`config.mk`:
```
export PLATFORM = asap7
export DESIGN_NAME = lieat_ifu_ibuf
export DESIGN_NICKNAME = d
export VERILOG_FILES = /design/src/rtl/lieat_ifu_ibuf_pkg.sv /design/src/rtl/lieat_ifu_ibuf_entry.sv /design/src/rtl/lieat_ifu_ibuf.sv
export SDC_FILE = /design/constraint.sdc
export NUM_CORES = 1
export LEC_CHECK = 0
export BUFFER_PORTS_ARGS = -buffer_cell BUFx2_ASAP7_75t_R
export CORE_ASPECT_RATIO = 0.5
export CORE_MARGIN = 1
export CORE_UTILIZATION = 56
export CORNER = TC
export CTS_CLUSTER_SIZE = 24
export DETAILED_ROUTE_END_ITERATION = 10
export GPL_TIMING_DRIVEN = 0
export PLACE_DENSITY = 0.82
export SLEW_MARGIN = 5
export SYNTH_ARGS = -nofsm -noshare
export SYNTH_HDL_FRONTEND = slang
export SYNTH_SLANG_ARGS = --single-unit
```
`constraint.sdc`:
```
# times in ps, capacitances in fF
create_clock -name clk -period 370 [get_ports clk]
set_input_delay 55.5 -clock clk [delete_from_list [all_inputs] [get_ports clk]]
set_output_delay 55.5 -clock clk [all_outputs]
set_load 5 [all_outputs]
```
`src/rtl/lieat_ifu_ibuf_pkg.sv`:
```
// lieat_ifu_ibuf_pkg: shared IFU defines for the fetch-response buffer.
package lieat_ifu_ibuf_pkg;
    localparam int XLEN = 32;
    localparam int IBUF_DEPTH = 2;
    localparam logic [XLEN-1:0] PC_DEFAULT = 32'h8000_0000;
    typedef enum logic [1:0] {
        ENT_EMPTY = 2'd0,
        ENT_PEND  = 2'd1,
        ENT_VALID = 2'd2
    } ent_state_e;
endpackage

```
`src/rtl/lieat_ifu_ibuf_entry.sv`:
```
// lieat_ifu_ibuf_entry: one buffer slot holding state, pc, instruction and fault.
module lieat_ifu_ibuf_entry
    import lieat_ifu_ibuf_pkg::*;
#(
    parameter int XLEN = lieat_ifu_ibuf_pkg::XLEN
) (
    input  logic            clk,
    input  logic            rst_n,
    input  logic            clear,
    input  logic            alloc,
    input  logic [XLEN-1:0] alloc_pc,
    input  logic            fill,
    input  logic [XLEN-1:0] fill_inst,
    input  logic            fill_fault,
    input  logic            free,
    output ent_state_e      state,
    output logic [XLEN-1:0] pc,
    output logic [XLEN-1:0] inst,
    output logic            fault
);
    always_ff @(posedge clk or negedge rst_n) begin
        if (!rst_n) begin
            state <= ENT_EMPTY;
            pc    <= '0;
            inst  <= '0;
            fault <= 1'b0;
        end else begin
            state <= clear ? ENT_EMPTY : alloc ? ENT_PEND : fill ? ENT_VALID : free ? ENT_EMPTY : state;
            if (alloc) pc <= alloc_pc;
            if (fill) begin
                inst  <= fill_inst;
                fault <= fill_fault;
            end
        end
    end
endmodule

```
`src/rtl/lieat_ifu_ibuf.sv`:
```
// lieat_ifu_ibuf: issues fetches, buffers in-order responses for decode, drops flushed responses.
module lieat_ifu_ibuf
    import lieat_ifu_ibuf_pkg::*;
#(
    parameter int XLEN  = lieat_ifu_ibuf_pkg::XLEN,
    parameter int DEPTH = IBUF_DEPTH
) (
    input  logic            clk,
    input  logic            rst_n,
    input  logic            flush_req,
    input  logic [XLEN-1:0] ifetch_pc,
    output logic            ifetch_req,
    output logic            mem_req_valid,
    input  logic            mem_req_ready,
    output logic [XLEN-1:0] mem_req_addr,
    input  logic            mem_rsp_valid,
    input  logic [XLEN-1:0] mem_rsp_data,
    input  logic            mem_rsp_err,
    output logic            ibuf_valid,
    input  logic            ibuf_ready,
    output logic [XLEN-1:0] ibuf_pc,
    output logic [XLEN-1:0] ibuf_inst,
    output logic            ibuf_fault
);
    localparam int PW = $clog2(DEPTH);
    localparam int CW = PW + 1;

    logic [PW-1:0] alloc_ptr, fill_ptr, head_ptr;
    logic [CW-1:0] drop_cnt, drop_nxt, drop_base, occ_cnt, pend_cnt;
    ent_state_e    e_state [DEPTH];
    logic [XLEN-1:0] e_pc [DEPTH];
    logic [XLEN-1:0] e_inst [DEPTH];
    logic          e_fault [DEPTH];
    logic          credit_ok, fire, fill_en, deq;

    always_comb begin
        occ_cnt  = '0;
        pend_cnt = '0;
        for (int i = 0; i < DEPTH; i++) begin
            occ_cnt  += CW'(e_state[i] != ENT_EMPTY);
            pend_cnt += CW'(e_state[i] == ENT_PEND);
        end
    end

    // Entries in use plus responses still owed to a dead stream bound outstanding requests.
    assign credit_ok     = (CW+1)'(occ_cnt) + (CW+1)'(drop_cnt) < (CW+1)'(DEPTH);
    assign mem_req_valid = rst_n & credit_ok & ~flush_req;
    assign fire          = mem_req_valid & mem_req_ready;
    assign ifetch_req    = fire;
    assign mem_req_addr  = ifetch_pc;
    assign fill_en       = mem_rsp_valid & ~flush_req & (drop_cnt == '0) & (e_state[fill_ptr] == ENT_PEND);
    assign ibuf_valid    = e_state[head_ptr] == ENT_VALID;
    assign deq           = ibuf_valid & ibuf_ready & ~flush_req;
    assign ibuf_pc       = e_pc[head_ptr];
    assign ibuf_inst     = e_inst[head_ptr];
    assign ibuf_fault    = e_fault[head_ptr];

    // A response arriving on the flush cycle belongs to the old stream.
    always_comb begin
        drop_base = flush_req ? drop_cnt + pend_cnt : drop_cnt;
        drop_nxt  = drop_base - CW'(mem_rsp_valid && drop_base != '0);
    end

    always_ff @(posedge clk or negedge rst_n) begin
        if (!rst_n) begin
            alloc_ptr <= '0;
            fill_ptr  <= '0;
            head_ptr  <= '0;
            drop_cnt  <= '0;
        end else begin
            alloc_ptr <= flush_req ? '0 : alloc_ptr + PW'(fire);
            fill_ptr  <= flush_req ? '0 : fill_ptr + PW'(fill_en);
            head_ptr  <= flush_req ? '0 : head_ptr + PW'(deq);
            drop_cnt  <= drop_nxt;
        end
    end

    for (genvar e = 0; e < DEPTH; e++) begin : g_ent
        lieat_ifu_ibuf_entry #(.XLEN(XLEN)) u_entry (
            .clk        (clk),
            .rst_n      (rst_n),
            .clear      (flush_req),
            .alloc      (fire && alloc_ptr == PW'(e)),
            .alloc_pc   (ifetch_pc),
            .fill       (fill_en && fill_ptr == PW'(e)),
            .fill_inst  (mem_rsp_data),
            .fill_fault (mem_rsp_err),
            .free       (deq && head_ptr == PW'(e)),
            .state      (e_state[e]),
            .pc         (e_pc[e]),
            .inst       (e_inst[e]),
            .fault      (e_fault[e])
        );
    end

    a_rsp_owed: assert property (@(posedge clk) disable iff (!rst_n)
        mem_rsp_valid |-> (drop_cnt != '0 || pend_cnt != '0));
endmodule

```
# Yosys cells after proc, flatten, opt, wreduce, memory -nomap -nowiden
# Index checks and enable logic that the tools add are counted.
[word_totals] register_bits=139 in_bits=71 out_inout_bits=100 word_cells=81
[classes] add_sub_neg=8 magnitude_cmp=3 eq_ne=4 mux=27 bitwise_logic=14 n_reduce_logical=13
[ops] operator="two-way mux 32 bit" n=6
[ops] operator="two-way mux 2 bit" n=15
[ops] operator="bitwise AND 1 bit" n=8
[ops] operator="nonzero test 4 bit" n=2
[ops] operator="logical AND 1 bit" n=7
[ops] operator="equality test 2 x 1 -> 1 bit, second input constant" n=3
[ops] operator="two-way mux 1 bit" n=6
[ops] operator="nonzero test 2 bit" n=3
[ops] operator="adder 1 x 1 -> 2 bit" n=2
[ops] operator="greater-or-equal comparator 2 bit, second input constant" n=2
[ops] operator="inverter 1 bit" n=4
[ops] operator="inverter 1 -> 2 bit" n=2
[ops] operator="adder 1 bit" n=3
[ops] operator="adder 2 x 2 -> 3 bit" n=1
[ops] operator="less-than comparator 3 x 2 -> 1 bit, second input constant" n=1
[ops] operator="adder 2 bit" n=1
[ops] operator="equality test 2 bit, second input constant" n=1
[ops] operator="zero test 2 bit" n=1
[ops] operator="subtractor 2 x 1 -> 2 bit" n=1

# Longest topological paths before layout
[logic_depth] ltp_word=12 depth_mapped=7 depth_no_buf=7

# Cells and area by module
# A second synthesis with hierarchy kept.
[hier_totals] hier_cells=803 area_unflattened_um2=105.107
[modules_own_cells] module="lieat_ifu_ibuf_entry" n_inst=2 cells_per_inst=285 area_per_inst_um2=41.815 seq_area_each_um2=25.398
[modules_own_cells] module="lieat_ifu_ibuf" n_inst=1 cells_per_inst=233 area_per_inst_um2=21.476 seq_area_each_um2=1.895

# Worst setup path before layout
# Ideal clock, no wire load.
[synth_timing] path_type="flip-flop to output port" from="reg drop_cnt[0]" to="out ifetch_req" arrival_ps=215.9 required_time_ps=314.5 slack_ps=98.6 stages_incl_launch_ff=6 n_path_buf=3 path_cell_list="DFFASRHQNx1 -> AO32x1 -> AND5x1 -> BUFx6f -> BUFx12f -> BUFx12f"
[synth_via] elab_chain_cells=5
[synth_rtl] item="start: declaration" line="lieat_ifu_ibuf.sv:29" source="logic [CW-1:0] drop_cnt, drop_nxt, drop_base, occ_cnt, pend_cnt;"
[synth_rtl] item="start signal: assignment" line="lieat_ifu_ibuf.sv:74" source="drop_cnt <= drop_nxt;"
[synth_rtl] item="adder 2 x 2 -> 3 bit" line="lieat_ifu_ibuf.sv:46" source="assign credit_ok = (CW+1)'(occ_cnt) + (CW+1)'(drop_cnt) < (CW+1)'(DEPTH);"
[synth_rtl] item="less-than comparator 3 x 2 -> 1 bit" line="lieat_ifu_ibuf.sv:46"
[synth_rtl] item="bitwise AND 1 bit (2 in a row)" line="lieat_ifu_ibuf.sv:47" source="assign mem_req_valid = rst_n & credit_ok & ~flush_req;"
[synth_rtl] item="bitwise AND 1 bit" line="lieat_ifu_ibuf.sv:48" source="assign fire = mem_req_valid & mem_req_ready;"
[synth_rtl] item="end: declaration" line="lieat_ifu_ibuf.sv:12" source="output logic ifetch_req,"
# Every way passes these cells.

# Final worst setup path
[layout_timing] from="reg g_ent[0].u_entry.state[0]" to="out ifetch_req"
[layout_via] elab_chain_cells=7
[layout_rtl] item="start: declaration" line="lieat_ifu_ibuf_entry.sv:16" source="output ent_state_e state,"
[layout_rtl] item="start signal: assignment" line="lieat_ifu_ibuf_entry.sv:28" source="state <= clear ? ENT_EMPTY : alloc ? ENT_PEND : fill ? ENT_VALID : free ? ENT_EMPTY : state;"
[layout_rtl] item="nonzero test 2 bit" line="lieat_ifu_ibuf.sv:40" source="occ_cnt += CW'(e_state[i] != ENT_EMPTY);"
[layout_rtl] item="adder 1 x 1 -> 2 bit" line="lieat_ifu_ibuf.sv:40"
[layout_rtl] item="adder 2 x 2 -> 3 bit" line="lieat_ifu_ibuf.sv:46"
[layout_rtl] item="less-than comparator 3 x 2 -> 1 bit" line="lieat_ifu_ibuf.sv:46"
[layout_rtl] item="bitwise AND 1 bit (2 in a row)" line="lieat_ifu_ibuf.sv:47"
[layout_rtl] item="bitwise AND 1 bit" line="lieat_ifu_ibuf.sv:48"
# Every way passes these cells.

==> metrics.yaml <==
yosys:
  post_synth_inst_count: 741
  cell_with_the_most_instances_after_synthesis: "DFFASRHQNx1_ASAP7_75t_R"
  ys.flop_type: "DFFASRHQNx1_ASAP7_75t_R"
  leading_cell_types_by_count_after_synthesis: "139 x DFFASRHQNx1_ASAP7_75t_R, 102 x OA21x2_ASAP7_75t_R, 98 x AOI21x1_ASAP7_75t_R"
  synth_seq_cells: 139
  synthDistinctLibCells: 30
  synth_warnings: 1
  ys_async_sr_fraction_pct: 100
  synth_top_cell_by_area: "DFFASRHQNx1_ASAP7_75t_R"
  synth.avg_cell_area_um2: 0.144
  synthTopCellsByArea: "DFFASRHQNx1_ASAP7_75t_R 49%, AOI21x1_ASAP7_75t_R 11%, OA21x2_ASAP7_75t_R 9.7%"
  yosysTopAreaCellShare_pct: 49.3
  synth.yosys.seq_area_share_pct: 49.3
  syn-cell-area_um2: 107
global_routing:
  grt_max_degree: 57
  gr-usage-all-layers_pct: 11.8
  grt_overflow: 0
  grt_pass1_vias: 8066
  grt_first_pass_wirelength_mm: 3.85
cells_and_area:
  n_fill_cell: 968
  nNetsFinal: 1215
  multi_input_area_um2: 43.2
  sequential_cell_area_um2: 52.7
  antenna_cells_inserted: 0
  layout.core_utilization_pct: 75.6
  layout-drive-gt1-share_pct: 42.4
  layout_area_overhead_pct: 30.3
floorplanning:
  top_level_ports: 171
  initial_core_util_pct: 58.0
  standard_cell_row_count: 35
  fp.dieArea_um2: 254
  core_area_um2: 184
  die-height_um: 11.8
  die-width_um: 21.5
drt:
  detail-route-antenna-nets: 0
  avg_wl_per_cell_um: 1.95
  drt_first_iter_violations: 183
  drc_errors: 0
  m3_wirelength_mm: 1.17
  detailroute.wirelength.m4_um: 296
  dr_total_vias: 8367
  drt-vias-per-instance: 6.82
  drtPass1Iterations: 4
  postRouteWirelength_mm: 2.39
  route.layer.m2.wl_um: 801
placed_design:
  placement.io_buffers: 170
  dp_hpwl_mm: 1.69
  gp_congestion: 0.563
timing:
  layout_min_cycle_time_ps: 360
  maxSlewViolCount: 0
  worst_pin_slew_ps: 180
  final_min_period_over_clock_period_pct: 97.2
  setup-tns-final_ps: 0
  skew_ps: 4.78
  fmax_mhz: 2780
  slew_headroom_pct: 43.7
  setup_repair_after_global_routing_missed_its_margin: "false"
  final-hold-violation-count: 0
  finalSetupViolations: 0
worst_setup_path:
  worstPathMaxFanout: 19
  cp-end-kind: "output pin"
  arrival_ps: 304
  cp-start-kind: "flip-flop"
  ws_path_type: "flip-flop to output pin"
  crit_required_ps: 315
power_and_ir_drop:
  cellPowerDensity_nw_per_um2: 13500
  worst_ir_drop_vdd_uv: 4080
  p_leak_uw: 0.102
clocking:
  cts_tree: "built"
  ctsRootBufferMaster: "BUFx4_ASAP7_75t_R"
  worst_skew_pair.late_latency_ps: 83
  ctsLongestPathBuffers: 2
  cts-htree-levels: 4
  tritoncts_num_sinks: 139
  clkSlewWorstSetupHoldPaths_ps: 15
  cts_inserted_buffers: 17
run:
  drv.max_cap_violation_count: 0
run_status:
  outcome: "complete, no violations"
min_path:
  classification_of_the_worst_slack_hold_path: "primary input to flip-flop"
-- where the power goes --
part | internal (uW) | switching [uW]
clock | 276 | 182
combinational | 359 | 397
sequential | 554 | 111
total | 1190 | 689
-- path summary, 6_finish.rpt --
kind / cells after the start / to / start / slack, ps
max: 5 / ifetch_req / g_ent[0].u_entry.state[0] / 10
min reg2reg: 2 / g_ent[1].u_entry.fault / g_ent[1].u_entry.fault / 72
max reg2reg: 7 / g_ent[0].u_entry.pc[28] / g_ent[0].u_entry.state[0] / 72
min: 3 / head_ptr / ibuf_ready / 6
max in group asynchronous: 5 / g_ent[1].u_entry.inst[26] / rst_n / 258
min in group asynchronous: 4 / g_ent[1].u_entry.pc[21] / rst_n / 17
-- repair_timing --
action	in CTS	in global routing
hold buffers	68	0
endpoints found under the setup margin	22	39
resized for setup	8	6
pin swaps	2	0
setup buffers	3	3
endpoints found under the hold margin	137	0
-- layout by cell type, fill, tap and decap left out, types with 2 or more instances in the layout --
cell	netlist	routed
AO32x1_ASAP7_75t_R	4	4
BUFx4f_ASAP7_75t_R	0	2
INVx4_ASAP7_75t_R	0	4
AND2x2_ASAP7_75t_R	3	3
AND5x1_ASAP7_75t_R	2	2
BUFx2_ASAP7_75t_R	68	299
BUFx8_ASAP7_75t_R	0	5
OA211x2_ASAP7_75t_R	3	3
DFFASRHQNx1_ASAP7_75t_R	139	139
AO21x2_ASAP7_75t_R	6	6
OR2x2_ASAP7_75t_R	3	3
AND2x4_ASAP7_75t_R	2	2
NOR2x1_ASAP7_75t_R	3	3
AND4x1_ASAP7_75t_R	2	2
AOI21x1_ASAP7_75t_R	98	98
AO21x1_ASAP7_75t_R	93	93
BUFx12f_ASAP7_75t_R	3	2
BUFx24_ASAP7_75t_R	0	2
INVx1_ASAP7_75t_R	77	77
OR3x1_ASAP7_75t_R	35	35
TIEHIx1_ASAP7_75t_R	1	139
NAND2x1_ASAP7_75t_R	70	70
INVx3_ASAP7_75t_R	0	2
OA21x2_ASAP7_75t_R	102	102
BUFx3_ASAP7_75t_R	16	24
BUFx6f_ASAP7_75t_R	2	5
BUFx10_ASAP7_75t_R	0	19
-- worst max-delay path, stage by stage (launching register included) --
cell and delay (ps):
DFFASRHQNx1_ASAP7_75t_R 69, AO32x1_ASAP7_75t_R 34, AND5x1_ASAP7_75t_R 44, BUFx6f_ASAP7_75t_R 23, BUFx12f_ASAP7_75t_R 23, BUFx6f_ASAP7_75t_R 23
-- logic make-up (layout without fill, tap and decap cells) --
logic type,count (synthesis),after routing,share of synthesized area [%]
AO/OA/AOI/OAI,308,308,29.7
XOR/XNOR,1,1,0.150
adder cells (fa/ha/maj),1,1,0.191
buffers and inverters,168,445,10.3
flip-flops,139,139,49.3
other,1,139,0.0409
AND/OR/NAND/NOR,123,123,10.3
-- state kept, by name, summed over array words and instances (netlist names) --
register             cells
alloc_ptr                1
drop_cnt                 2
fill_ptr                 1
g_ent.u_entry.fault      2
g_ent.u_entry.inst      64
g_ent.u_entry.pc        64
g_ent.u_entry.state      4
head_ptr                 1
-- metrics by stage --
| stage | setup slack [ps] | cells | hold WS (ps) | cell area (um^2) | power [uW] |
|---|---|---|---|---|---|
| finish | 10.5 | 1226 | 6.19 | 139 | 1880 |
| detailed placement | -30.7 | 1121 | 71.7 | 128 | 1420 |
| CTS | 0.826 | 1223 | 3.99 | 139 | 1880 |
| floorplan | 98.6 | 879 | 34.3 | 113 | 1240 |
| global placement | -227 | 1119 | 71.2 | 127 | 1400 |
| global route | 0.888 | 1226 | 2.38 | 139 | 1940 |
-- cell type report --
cell class / count / share of cell area (%)
Clock inverter: 7 / 0.429
Multi-Input combinational cell: 433 / 31.0
Tie cell: 139 / 4.37
Sequential cell: 139 / 37.8
Clock buffer: 25 / 3.49
Buffer: 89 / 5.39
Inverter: 78 / 2.46
Timing Repair Buffer: 246 / 13.5
Tap cell: 70 / 1.47
-- layer usage --
layer	track usage, %	vias up	part of all wire (%)
M7	0	-	0
M6	0	0	0
M5	3.99	0	5.1
M4	3.35	132	12
M3	24.0	645	49
M2	26.7	4492	34
M1	-	3098	-
No activity file was read; power rests on OpenSTA's default activity.
